<file path="src/rtl/game_state_ctrl.sv">
// Game-phase sequencer: one-hot phase flags plus lives, level and countdown bookkeeping.
// Events are captured into pending bits and acted on only at frame boundaries.
module game_state_ctrl #(
  parameter int unsigned LIVES_INIT      = 3,
  parameter int unsigned LEVELS          = 4,
  parameter int unsigned CONTINUE_FRAMES = 180,
  parameter int unsigned FINAL_FRAMES    = 300,
  localparam int unsigned MaxFrames = (CONTINUE_FRAMES > FINAL_FRAMES) ? CONTINUE_FRAMES
                                                                       : FINAL_FRAMES,
  localparam int unsigned LivesW = $clog2(LIVES_INIT + 1),
  localparam int unsigned LevelW = $clog2(LEVELS + 1),
  localparam int unsigned CountW = $clog2(MaxFrames + 1)
) (
  input  logic              clk_i,
  input  logic              rst_i,
  input  logic              frame_tick_i,
  input  logic              start_btn_i,
  input  logic              player_hit_i,
  input  logic              level_clear_i,
  output logic              is_menu_o,
  output logic              is_playing_o,
  output logic              is_continue_o,
  output logic              is_final_o,
  output logic [LivesW-1:0] lives_o,
  output logic [LevelW-1:0] level_o,
  output logic [CountW-1:0] countdown_o,
  output logic              game_won_o
);

  // One-hot encoding so each phase flag is a state register bit.
  typedef enum logic [3:0] {
    StMenu     = 4'b0001,
    StPlaying  = 4'b0010,
    StContinue = 4'b0100,
    StFinal    = 4'b1000
  } phase_e;

  localparam logic [LivesW-1:0] LivesInit  = LivesW'(LIVES_INIT);
  localparam logic [LivesW-1:0] LivesOne   = LivesW'(1);
  localparam logic [LevelW-1:0] LevelLast  = LevelW'(LEVELS - 1);
  localparam logic [CountW-1:0] CountCont  = CountW'(CONTINUE_FRAMES);
  localparam logic [CountW-1:0] CountFinal = CountW'(FINAL_FRAMES);
  localparam logic [CountW-1:0] CountOne   = CountW'(1);

  phase_e              phase_q;
  logic [LivesW-1:0]   lives_q;
  logic [LevelW-1:0]   level_q;
  logic [CountW-1:0]   count_q;
  logic                won_q;
  logic                start_prev_q;
  logic                start_pend_q;
  logic                hit_pend_q;
  logic                clr_pend_q;

  logic start_ev, hit_ev, clr_ev;
  logic start_now, hit_now, clr_now;

  // Qualified events: only those meaningful in the current phase are seen at all.
  assign start_ev = start_btn_i & ~start_prev_q & (phase_q != StPlaying);
  assign hit_ev   = player_hit_i & (phase_q == StPlaying);
  assign clr_ev   = level_clear_i & (phase_q == StPlaying);

  // An event arriving together with the tick counts for that tick.
  assign start_now = start_pend_q | start_ev;
  assign hit_now   = hit_pend_q | hit_ev;
  assign clr_now   = clr_pend_q | clr_ev;

  always_ff @(posedge clk_i or posedge rst_i) begin
    if (rst_i) begin
      phase_q      <= StMenu;
      lives_q      <= '0;
      level_q      <= '0;
      count_q      <= '0;
      won_q        <= 1'b0;
      start_prev_q <= 1'b1;
      start_pend_q <= 1'b0;
      hit_pend_q   <= 1'b0;
      clr_pend_q   <= 1'b0;
    end else begin
      start_prev_q <= start_btn_i;
      if (frame_tick_i) begin
        // Every tick consumes the pending bits, which also clears them on any phase entry.
        start_pend_q <= 1'b0;
        hit_pend_q   <= 1'b0;
        clr_pend_q   <= 1'b0;
        case (phase_q)
          StMenu: begin
            if (start_now) begin
              phase_q <= StPlaying;
              lives_q <= LivesInit;
              level_q <= '0;
              won_q   <= 1'b0;
            end
          end
          StPlaying: begin
            if (hit_now) begin
              if (lives_q <= LivesOne) begin
                phase_q <= StFinal;
                lives_q <= '0;
                won_q   <= 1'b0;
                count_q <= CountFinal;
              end else begin
                phase_q <= StContinue;
                lives_q <= lives_q - LivesOne;
                count_q <= CountCont;
              end
            end else if (clr_now) begin
              if (level_q >= LevelLast) begin
                phase_q <= StFinal;
                won_q   <= 1'b1;
                count_q <= CountFinal;
              end else begin
                phase_q <= StContinue;
                level_q <= level_q + LevelW'(1);
                count_q <= CountCont;
              end
            end
          end
          StContinue: begin
            if (start_now || count_q <= CountOne) begin
              phase_q <= StPlaying;
              count_q <= '0;
            end else begin
              count_q <= count_q - CountOne;
            end
          end
          StFinal: begin
            if (start_now || count_q <= CountOne) begin
              phase_q <= StMenu;
              count_q <= '0;
            end else begin
              count_q <= count_q - CountOne;
            end
          end
          default: phase_q <= StMenu;
        endcase
      end else begin
        if (start_ev) start_pend_q <= 1'b1;
        if (hit_ev)   hit_pend_q   <= 1'b1;
        if (clr_ev)   clr_pend_q   <= 1'b1;
      end
    end
  end

  assign is_menu_o     = phase_q[0];
  assign is_playing_o  = phase_q[1];
  assign is_continue_o = phase_q[2];
  assign is_final_o    = phase_q[3];
  assign lives_o       = lives_q;
  assign level_o       = level_q;
  assign countdown_o   = count_q;
  assign game_won_o    = won_q;

endmodule

</file>
<file path="config.mk">
export PLATFORM = asap7
export DESIGN_NAME = game_state_ctrl
export DESIGN_NICKNAME = d
export VERILOG_FILES = /design/src/rtl/game_state_ctrl.sv
export SDC_FILE = /design/constraint.sdc
export NUM_CORES = 1
export LEC_CHECK = 0
export BUFFER_PORTS_ARGS = -buffer_cell BUFx3_ASAP7_75t_R
export CAP_MARGIN = 10
export CORE_AREA = 1.2 1.2 7.7 7.9
export CORNER = WC
export CTS_CLUSTER_DIAMETER = 40
export CTS_CLUSTER_SIZE = 28
export DETAILED_ROUTE_END_ITERATION = 10
export DIE_AREA = 0 0 8.9 9.1
export PLACE_DENSITY = 0.87
export SLEW_MARGIN = 20
export SYNTH_ARGS = -nofsm -noshare
export SYNTH_HDL_FRONTEND = slang
export SYNTH_SLANG_ARGS = --single-unit
</file>
<file path="constraint.sdc">
# times in ps, capacitances in fF
create_clock -name clk_i -period 1110 [get_ports clk_i]
set_clock_uncertainty 20 [all_clocks]
set_input_delay 222 -clock clk_i [delete_from_list [all_inputs] [get_ports clk_i]]
set_output_delay 222 -clock clk_i [all_outputs]
set_load 3 [all_outputs]
</file>
==> results of run 1 <==
-- final cells by class --
type	count	area, sq um	area share
tie cells	23	1.01	0.0386
inverters	26	1.22	0.0470
multi-input cells	103	11.3	0.432
well taps	48	1.40	0.0537
repair buffers	25	2.17	0.0833
flip-flops and latches	23	8.72	0.334
clock buffers	4	0.292	0.0112
-- per-layer routing --
metal | part of all wire | vias to the layer above
M6 | 0 | 0
M4 | 0.11 | 18
M1 | - | 618
M7 | 0 | -
M2 | 0.35 | 913
M3 | 0.51 | 115
M5 | 0.034 | 0
-- metrics by stage --
| stage | area [sq um] | total power, mW | cells |
|---|---|---|---|
| after CTS | 26.1 | 0.118 | 252 |
| after floorplan | 23.5 | 0.101 | 185 |
| final | 26.1 | 0.118 | 252 |
| after global placement | 25.8 | 0.108 | 248 |
| after global routing | 26.1 | 0.123 | 252 |
| after detailed placement | 25.8 | 0.109 | 248 |
-- power by group --
part           internal (mW)  total (mW)  leakage, nW  switching (mW)
combinational         0.0355      0.0745          208          0.0387
sequential            0.0259      0.0344         50.2         0.00852
clock                0.00287     0.00862         3.77         0.00575
-- cells by family after synthesis --
family / after synthesis / share of synthesized area
buf+inv: 36 / 0.110
simple gates: 50 / 0.220
xor+xnor: 3 / 0.0214
other cells: 1 / 0.00194
flops: 23 / 0.388
compound gates: 50 / 0.259
-- cells in the mapped netlist --
cell type and n:
NOR2x1 1, AND3x1 9, NOR3x1 2, AOI211x1 1, AO21x1 14, OA31x2 1
OAI22x1 2, BUFx3 3, XOR2x2 2, OAI21x1 9, DFFASRHQNx1 23, AND5x1 2
AOI21x1 1, AO32x1 3, BUFx6f 4, AO211x2 1, INVx3 1, AO22x2 3
TIEHIx1 1, AND4x1 4, NAND2x2 2, INVx2 1, INVx4 1, NAND2x1 7
BUFx2 2, AND3x2 1, BUFx12f 1, OA211x2 5, AO31x2 1, OR4x1 2
AND2x2 12, OA21x2 9, INVx1 23, NAND3x1 2, XNOR2x2 1, OR3x1 6
-- sequential cells by signal (all words and copies together) (netlist names) --
signal and cells:
clr_pend_q 1, countdown_o 9, game_won_o 1, hit_pend_q 1, level_o 3, lives_o 2
phase_q 4, start_pend_q 1, start_prev_q 1
-- worst max path at each step --
stage,from,to,slack (ps),cells past startpoint
finish,phase_q[1]$_DFFE_PP0P_,is_playing_o,568,2
global route,phase_q[1]$_DFFE_PP0P_,is_playing_o,554,2
CTS,phase_q[1]$_DFFE_PP0P_,is_playing_o,569,2
detailed placement,level_clear_i,countdown_o[7]$_DFFE_PP0P_,533,5
global placement,level_clear_i,countdown_o[7]$_DFFE_PP0P_,534,5
floorplan,level_clear_i,countdown_o[4]$_DFFE_PP0P_,599,6
==> impl_results.md, run 1 <==
* Worst-path clk slew at 61 ps
* Drt total wl at 412 um
* Vias/cell at 6.60
* Crit-path cells: INVx2 -> BUFx3
* Die area at 81.0 sq um
* Top delay family on crit path: flip-flops
* Gpl congestion at 0.498
* Sequential area share after synthesis at 0.388
* Top cell type's share of synthesized area at 0.388
* M3 Use GR at 0.129
* Synth warn at 1
* Max transition margin at 0.495
* Synth Instances at 163
* PortBufs at 24
* Post-DRT Antenna Nets at 0
* Hpwl dp at 322 um
* Grt M4 use at 0.0214
* Starting Density at 0.540
* Num ports at 25
* Most frequent cells in the layout: 24 x BUFx3, 23 x INVx1, 23 x DFFASRHQNx1, 23 x TIEHIx1, 14 x AO21x1
* Crit Path Class: flop to output pin
* Final hold slack at 68.9 ps
* Final setup fails at 0
* Static Leak at 262 nW
* Number of global-route vias before repair at 1475
* Die X at 8.90 um
* Status: complete, no violations
* RSZ-0062 raised after global routing: false
* Hold Path Sink: countdown_o[8]$_DFFE_PP0P_
* Worst IR Drop VDD at 930 uV
* Worst Setup Start Kind: flop
* DRT Pass-1 Iters at 3
* Final Hold Viols at 0
* Setup slack, reg-to-reg at 581 ps
* Via count at 1664
* Residual DRC at 0
* Average wire per standard cell at 1.63 um
* PwrDens at 4510 nW/um^2
* Synth Cell Area at 22.5 sq um
* CTS Buf Count at 3
* CTS tree: done
* CP max FO at 7
* Hold path depth at 1
* Flop and latch count out of synthesis at 23
* Post-layout util at 0.626
* Row Count at 24
* Leading area contributor after synthesis: DFFASRHQNx1
* MaxCap Viol Count at 0
* Layout area overhead at 15.9%
* Nets@finish at 211
* Routed wl M3 at 209 um
* First-pass GRT wire length at 663 um
* Post-CTS Hold Fix Bufs at 0
* Worst min path class: flop to flop
* Critical Path End Type: output pin
* N_diodes at 0
* Worst reg2reg endpoint: countdown_o[7]$_DFFE_PP0P_
* Fillers at 231
* Final Max Slew Viols at 0
* Final worst path period share at 0.488
* Most common cell after layout, fill and taps aside: BUFx3
* Share of layout cells above drive strength 1 at 0.343
* Arrival @ worst endpoint at 300 ps
* Max stage delay on crit path at 142 ps
* Total overflow reported by the global router at 0
* Max Clk Rate at 1.85 GHz
* Place WS at 533 ps
* Die H at 9.10 um
* Setup TNS at 0 ps
* Largest net degree at the start of global routing at 24
* Reg-to-reg critical path startpoint: phase_q[0]$_DFFE_PP1P_
* CTS max path bufs at 2
* Post-CTS Resized at 0
* Skew-Pair Late Insertion Delay at 72 ps
* Crit-path slowest cell: DFFASRHQNx1
* Worst path bufs/invs at 2
* Critical path data required time at 868 ps
* Post-CTS setup buffers at 0
* Worst-margin pin slew at 162 ps
* Fin crit period at 542 ps
* CTS Root Cell: BUFx2
* Core Footprint at 41.6 sq um
* Worst hold path startpoint: countdown_o[8]$_DFFE_PP0P_
* CTS Sinks at 23
* GRT busiest layer: M2
* M2 Resource Use GR at 0.145
* Gr usage total at 0.0655
* Syn avg cell area at 0.138 sq um
* CTS H-tree depth at 1
* 1st-iter DRT viols at 32
* Ranking of synthesized cells by area: DFFASRHQNx1 39%, AO21x1 5.4%, AND2x2 4.7%
* Reg2Reg Depth at 5
* DR WL M4 at 44 um
* Final WS setup at 568 ps
* M2 Wirelength at 144 um
* Distinct cells, synth at 36
(Power assumes the default switching activity.)
==> run 2: changes to the inputs <==
==> constraint.sdc (replaced) <==
# times in ps, capacitances in fF
create_clock -name clk_i -period 550 [get_ports clk_i]
set_clock_uncertainty 20 [all_clocks]
set_input_delay 110 -clock clk_i [delete_from_list [all_inputs] [get_ports clk_i]]
set_output_delay 110 -clock clk_i [all_outputs]
set_load 3 [all_outputs]
==> run 2 against run 1 <==
Compared with the run above:
- via count is 0.24% lower
- sequential power grew 98%
- largest cell class unchanged
- routed wire length increased by 3.2%
- cell area up 1.2%
- register-to-register slack got worse by 530 ps
- critical path type is now flop to flop
- die area stayed put
- count of clock-buffer cells in the layout down 1
- core utilization up 0.74 points
- worst hold slack got worse by 37 ps
- cell count increased by 1.6%
==> impl_results.md, run 2 (synthesis results as in run 1) <==
* Status: complete, no violations
* Combinational power share at 0.642 (+0.008)
* Post-Layout Cell Count at 256 (+1.6%)
* Max transition margin at 0.489 (-0.00605)
* Largest net degree at the start of global routing at 15 (-38%)
* Setup slack, reg-to-reg at 50 ps (-531 ps)
* DRT Pass-1 Iters at 3 (unchanged)
* Post-CTS Resized at 0 (unchanged)
* Starting Density at 0.540 (unchanged)
* M3 Use GR at 0.130 (+0.00162)
* Final setup fails at 0 (unchanged)
* Gpl congestion at 0.499 (+0.24%)
* Core Footprint at 41.6 sq um (unchanged)
* Post-DRT Antenna Nets at 0 (unchanged)
* Reg power frac at 0.284 (-0.009)
* GRT busiest layer: M2
* Clock power frac at 0.074 (about the same)
* Die X at 8.90 um (unchanged)
* Reg-to-reg critical path startpoint: phase_q[2]$_DFFE_PP0P_
* Max FFs per register at 9 (unchanged)
* CTS max path bufs at 2 (unchanged)
* Nets@finish at 215 (+1.9%)
* Drt total wl at 425 um (+3.2%)
* Gr usage total at 0.0679 (+0.00240)
* Post-layout util at 0.633 (+0.00735)
* Post-CTS setup buffers at 0 (unchanged)
* Most frequent cells in the layout: 24 x BUFx3, 23 x INVx1, 23 x DFFASRHQNx1, 23 x TIEHIx1, 14 x AO21x1
* First-pass GRT wire length at 677 um (+2.1%)
* Average wire per standard cell at 1.66 um (+1.5%)
* Grt M4 use at 0.0179 (-0.00357)
* CTS Sinks at 23 (unchanged)
* Static Leak at 268 nW (+2.0%)
* Final Hold Viols at 0 (unchanged)
* CP max FO at 11 (+4)
* Hpwl dp at 338 um (+4.7%)
* Max Clk Rate at 2.00 GHz
* Skew-Pair Late Insertion Delay at 76 ps (+3 ps)
* Crit Path Class: flop to flop
* Final worst path period share at 0.910
* Reg2Reg Depth at 6 (+1)
* Worst-margin pin slew at 164 ps (+1.94 ps)
* Number of global-route vias before repair at 1472 (-0.20%)
* Worst-path clk slew at 61 ps (about the same)
* Total overflow reported by the global router at 0 (unchanged)
* CP startpoint: phase_q[2]$_DFFE_PP0P_
* Psw at 0.109 mW (+110%)
* Switch share at 0.454 (+0.00351)
* Final Max Slew Viols at 0 (unchanged)
* CTS H-tree depth at 1 (unchanged)
* Arrival @ worst endpoint at 528 ps (+229 ps)
* Vias/cell at 6.48 (-1.8%)
* Layout area overhead at 17.2%
* Worst Setup Start Kind: flop
* RSZ-0062 raised after global routing: false
* CTS Root Cell: BUFx2
* N_diodes at 0 (unchanged)
* M2 Resource Use GR at 0.159 (+0.0142)
* Most common cell after layout, fill and taps aside: BUFx3
* Placed insts at 251 (+1.2%)
* CTS Buf Count at 3 (unchanged)
* PortBufs at 24 (unchanged)
* Setup TNS at 0 ps (unchanged)
* Worst reg2reg endpoint: countdown_o[8]$_DFFE_PP0P_
* Row Count at 24 (unchanged)
* Worst min path class: input port to flop
* Placed cell areas at 26.0 sq um (+0.85%)
* Critical path data required time at 578 ps (-290 ps)
* Die H at 9.10 um (unchanged)
* Via count at 1660 (-0.24%)
* Worst IR Drop VDD at 1690 uV (+82%)
* Total power at 0.240 mW (+100%)
* Share of layout cells above drive strength 1 at 0.356 (+0.0126)
* CTS tree: done
* PwrDens at 9090 nW/um^2 (+100%)
* Residual DRC at 0 (unchanged)
* Num ports at 25 (unchanged)
* Critical path destination: countdown_o[8]$_DFFE_PP0P_
* Design Area, Final at 26.4 sq um (+1.2%)
* Post-CTS Hold Fix Bufs at 0 (unchanged)
* 1st-iter DRT viols at 38 (+19%)
* Critical Path End Type: flop
* Internal power at 0.130 mW (+100%)
* Die area at 81.0 sq um (unchanged)
* MaxCap Viol Count at 0 (unchanged)
* Fin crit period at 500 ps
run 2: critical path, stage by stage, from the launching register on:
cell and delay [ps]:
DFFASRHQNx1 147, XOR2x2 58, AO32x1 46, OA211x2 85, BUFx2 62, OA21x2 36, OAI21x1 18
run 2: power groups by stage:
stage / Clock, mW / Combinational (mW) / Sequential (mW)
CTS: 0.0181 / 0.154 / 0.0678
global placement: 0 / 0.152 / 0.0687
detailed placement: 0 / 0.154 / 0.0687
global route: 0.0194 / 0.161 / 0.0692
floorplan: 0 / 0.141 / 0.0627
finish: 0.0178 / 0.154 / 0.0680
run 2: how the worst min path moves through the flow:
stage                                           from                          to  slack, ps  depth (start not counted)
final                                    start_btn_i      start_prev_q$_DFF_PP1_         32                          2
after global routing                     start_btn_i      start_prev_q$_DFF_PP1_         25                          2
after CTS                                start_btn_i      start_prev_q$_DFF_PP1_          5                          1
after detailed placement  countdown_o[8]$_DFFE_PP0P_  countdown_o[8]$_DFFE_PP0P_         69                          1
after global placement    countdown_o[8]$_DFFE_PP0P_  countdown_o[8]$_DFFE_PP0P_         71                          1
after floorplan           countdown_o[8]$_DFFE_PP0P_  countdown_o[8]$_DFFE_PP0P_         64                          1
run 2: cell type report:
| class | instances | area [sq um] |
|---|---|---|
| inverter | 26 | 1.22 |
| clock inverter | 1 | 0.0875 |
| tie | 23 | 1.01 |
| clock buffer | 3 | 0.219 |
| tap | 48 | 1.40 |
| timing repair buffer | 29 | 2.46 |
| sequential | 23 | 8.72 |
| fill | 232 | 15.3 |
| multi-input combinational | 103 | 11.3 |
run 2: per-stage QoR:
| stage | hold slack, ps | worst slack (ps) |
|---|---|---|
| detailed placement | 69.3 | 59.1 |
| global placement | 70.7 | 66.7 |
| global route | 25.5 | 41.1 |
| floorplan | 63.8 | 102 |
| CTS | 4.62 | 54.4 |
| finish | 32.3 | 49.7 |
run 2: layer usage:
layer / up-vias / wire, um
M1: 626 / -
M6: 0 / 0
M7: - / 0
M5: 0 / 13
M4: 17 / 45
M3: 110 / 203
M2: 907 / 163
==> run 3: changes to the inputs <==
--- a/config.mk
+++ b/config.mk
@@ -7,13 +7,13 @@
 export LEC_CHECK = 0
 export BUFFER_PORTS_ARGS = -buffer_cell BUFx3_ASAP7_75t_R
 export CAP_MARGIN = 10
-export CORE_AREA = 1.2 1.2 7.7 7.9
+export CORE_AREA = 1.2 1.2 8.8 9
 export CORNER = WC
 export CTS_CLUSTER_DIAMETER = 40
 export CTS_CLUSTER_SIZE = 28
 export DETAILED_ROUTE_END_ITERATION = 10
-export DIE_AREA = 0 0 8.9 9.1
-export PLACE_DENSITY = 0.87
+export DIE_AREA = 0 0 10 10.2
+export PLACE_DENSITY = 0.7
 export SLEW_MARGIN = 20
 export SYNTH_ARGS = -nofsm -noshare
 export SYNTH_HDL_FRONTEND = slang
==> run 3 against run 2 <==
Compared with the run above:
- first-iteration DRC count increased by 11%
- global-route usage shrank 1.5 points
- via count decreased by 3.4%
- clock power shrank 4%
- worst hold slack worse by 9.0 ps
- critical path type unchanged
- cell area rose by 1.7%
- die area rose by 26%
- sequential cell count is the same
- fmax shrank 1.1%
- cell count rose by 3.9%
- total power fell by 0.20%
==> impl_results.md, run 3 (synthesis results as in run 1) <==
* Status: complete, no violations
* Post-layout util at 0.473 (-0.161)
* Placed insts at 259 (+3.2%)
* Share of layout cells above drive strength 1 at 0.362 (+0.00614)
* Drt total wl at 424 um (-0.24%)
* CTS max path bufs at 2 (unchanged)
* Worst Setup Start Kind: flop
* Post-DRT Antenna Nets at 0 (unchanged)
* Average wire per standard cell at 1.59 um (-4.0%)
* Core Footprint at 56.7 sq um (+36%)
* Largest net degree at the start of global routing at 18 (+3)
* Number of global-route vias before repair at 1389 (-5.6%)
* Place WS at 56.9 ps (-2.26 ps)
* Gr usage total at 0.0530 (-0.0149)
* Max transition margin at 0.653 (+0.164)
* Final Max Slew Viols at 0 (unchanged)
* Residual DRC at 0 (unchanged)
* Final worst path period share at 0.919 (+0.00970)
* Layout area overhead at 19.2%
* Worst IR Drop VDD at 1580 uV (-7.0%)
* CTS tree: done
* Vias/cell at 6.03 (-7.0%)
* Post-CTS setup buffers at 0 (unchanged)
* N_diodes at 0 (unchanged)
* Fin crit period at 506 ps (+5.33 ps)
* First-pass GRT wire length at 681 um (+0.59%)
* Max Clk Rate at 1.98 GHz (-1.1%)
* Total power at 0.239 mW (-0.20%)
* Final WS setup at 44.4 ps (-5.33 ps)
* Nets@finish at 217 (+0.93%)
* DRT Pass-1 Iters at 2 (-1)
* Worst-margin pin slew at 111 ps (-52.5 ps)
* Row Count at 28 (+17%)
* Die H at 10.2 um (+12%)
* Gpl congestion at 0.514 (+2.9%)
* Num ports at 25 (unchanged)
* Worst-path clk slew at 59 ps (-2 ps)
* PwrDens at 8910 nW/um^2 (-1.9%)
* Final hold slack at 23.3 ps (-9.02 ps)
* Reg2Reg Depth at 6 (unchanged)
* RSZ-0062 raised after global routing: false
* 1st-iter DRT viols at 42 (+11%)
* Setup slack, reg-to-reg at 44 ps (-5 ps)
* Hpwl dp at 340 um (+0.80%)
* CTS H-tree depth at 1 (unchanged)
* Max FFs per register at 9 (unchanged)
* Most common cell after layout, fill and taps aside: BUFx3
* Final setup fails at 0 (unchanged)
* Via count at 1604 (-3.4%)
* Worst min path class: input port to async pin
* Die area at 102 sq um (+26%)
* CP max FO at 10 (-1)
* Final Hold Viols at 0 (unchanged)
* Arrival @ worst endpoint at 524 ps (-4 ps)
* Starting Density at 0.396 (-0.144)
* CTS Root Cell: BUFx2
* Setup TNS at 0 ps (unchanged)
* Post-Layout Cell Count at 266 (+3.9%)
* Placed cell areas at 26.2 sq um (+0.90%)
* Reg-to-reg critical path startpoint: phase_q[2]$_DFFE_PP0P_
* Crit Path Class: flop to flop
* Static Leak at 271 nW (+1.4%)
* Worst reg2reg endpoint: countdown_o[4]$_DFFE_PP0P_
* Most frequent cells in the layout: 25 x BUFx3, 23 x INVx1, 23 x DFFASRHQNx1, 23 x TIEHIx1, 14 x AO21x1
* CTS Sinks at 23 (unchanged)
* Skew-Pair Late Insertion Delay at 71 ps (-5 ps)
* CTS Buf Count at 3 (unchanged)
* Total overflow reported by the global router at 0 (unchanged)
* Critical path data required time at 569 ps (-9 ps)
* MaxCap Viol Count at 0 (unchanged)
* Critical Path End Type: flop
* PortBufs at 24 (unchanged)
* Die X at 10 um (+12%)
* Design Area, Final at 26.8 sq um (+1.7%)
run 3: cell type report:
class / instances / area, sq um
Fill cell: 330 / 29.9
Multi-Input combinational cell: 103 / 11.3
Sequential cell: 23 / 8.72
Timing Repair Buffer: 31 / 2.70
Tap cell: 56 / 1.63
Inverter: 26 / 1.22
Tie cell: 23 / 1.01
Clock buffer: 4 / 0.292
run 3: critical path: stages, from the launching register on:
cell and delay [ps]:
DFFASRHQNx1 145, XOR2x2 58, AO32x1 45, OA211x2 82, BUFx2 64, OA21x2 37
OAI22x1 21
run 3: where the power goes:
group | internal, mW | total (mW) | switching, mW | leakage (nW)
logic | 0.0733 | 0.155 | 0.0811 | 217
registers | 0.0522 | 0.0674 | 0.0152 | 50.2
clock network | 0.00578 | 0.0171 | 0.0113 | 3.77
total | 0.131 | 0.239 | 0.108 | 271
run 3: what timing repair did:
action,in CTS,in global routing
endpoints found under the hold margin,0,1
gates resized for setup,0,0
hold buffers,0,1
run 3: per-layer routing:
metal / vias to the layer above / GRT usage / routed length [um]
M7: - / 0 / 0
M4: 20 / 0.0123 / 26
M2: 874 / 0.125 / 172
M5: 0 / 0.0221 / 21
M6: 0 / 0 / 0
M1: 630 / - / -
M3: 80 / 0.0993 / 203
run 3: how the worst max path moves through the flow:
stage                                 from                          to  slack [ps]  cells past startpoint
floorplan           phase_q[3]$_DFFE_PP0P_  countdown_o[4]$_DFFE_PP0P_         102                      7
detailed placement  phase_q[2]$_DFFE_PP0P_  countdown_o[4]$_DFFE_PP0P_          57                      6
finish              phase_q[2]$_DFFE_PP0P_  countdown_o[4]$_DFFE_PP0P_          44                      6
global placement    phase_q[2]$_DFFE_PP0P_  countdown_o[4]$_DFFE_PP0P_          61                      6
CTS                 phase_q[2]$_DFFE_PP0P_  countdown_o[4]$_DFFE_PP0P_          45                      6
global route        phase_q[2]$_DFFE_PP0P_  countdown_o[4]$_DFFE_PP0P_          32                      6
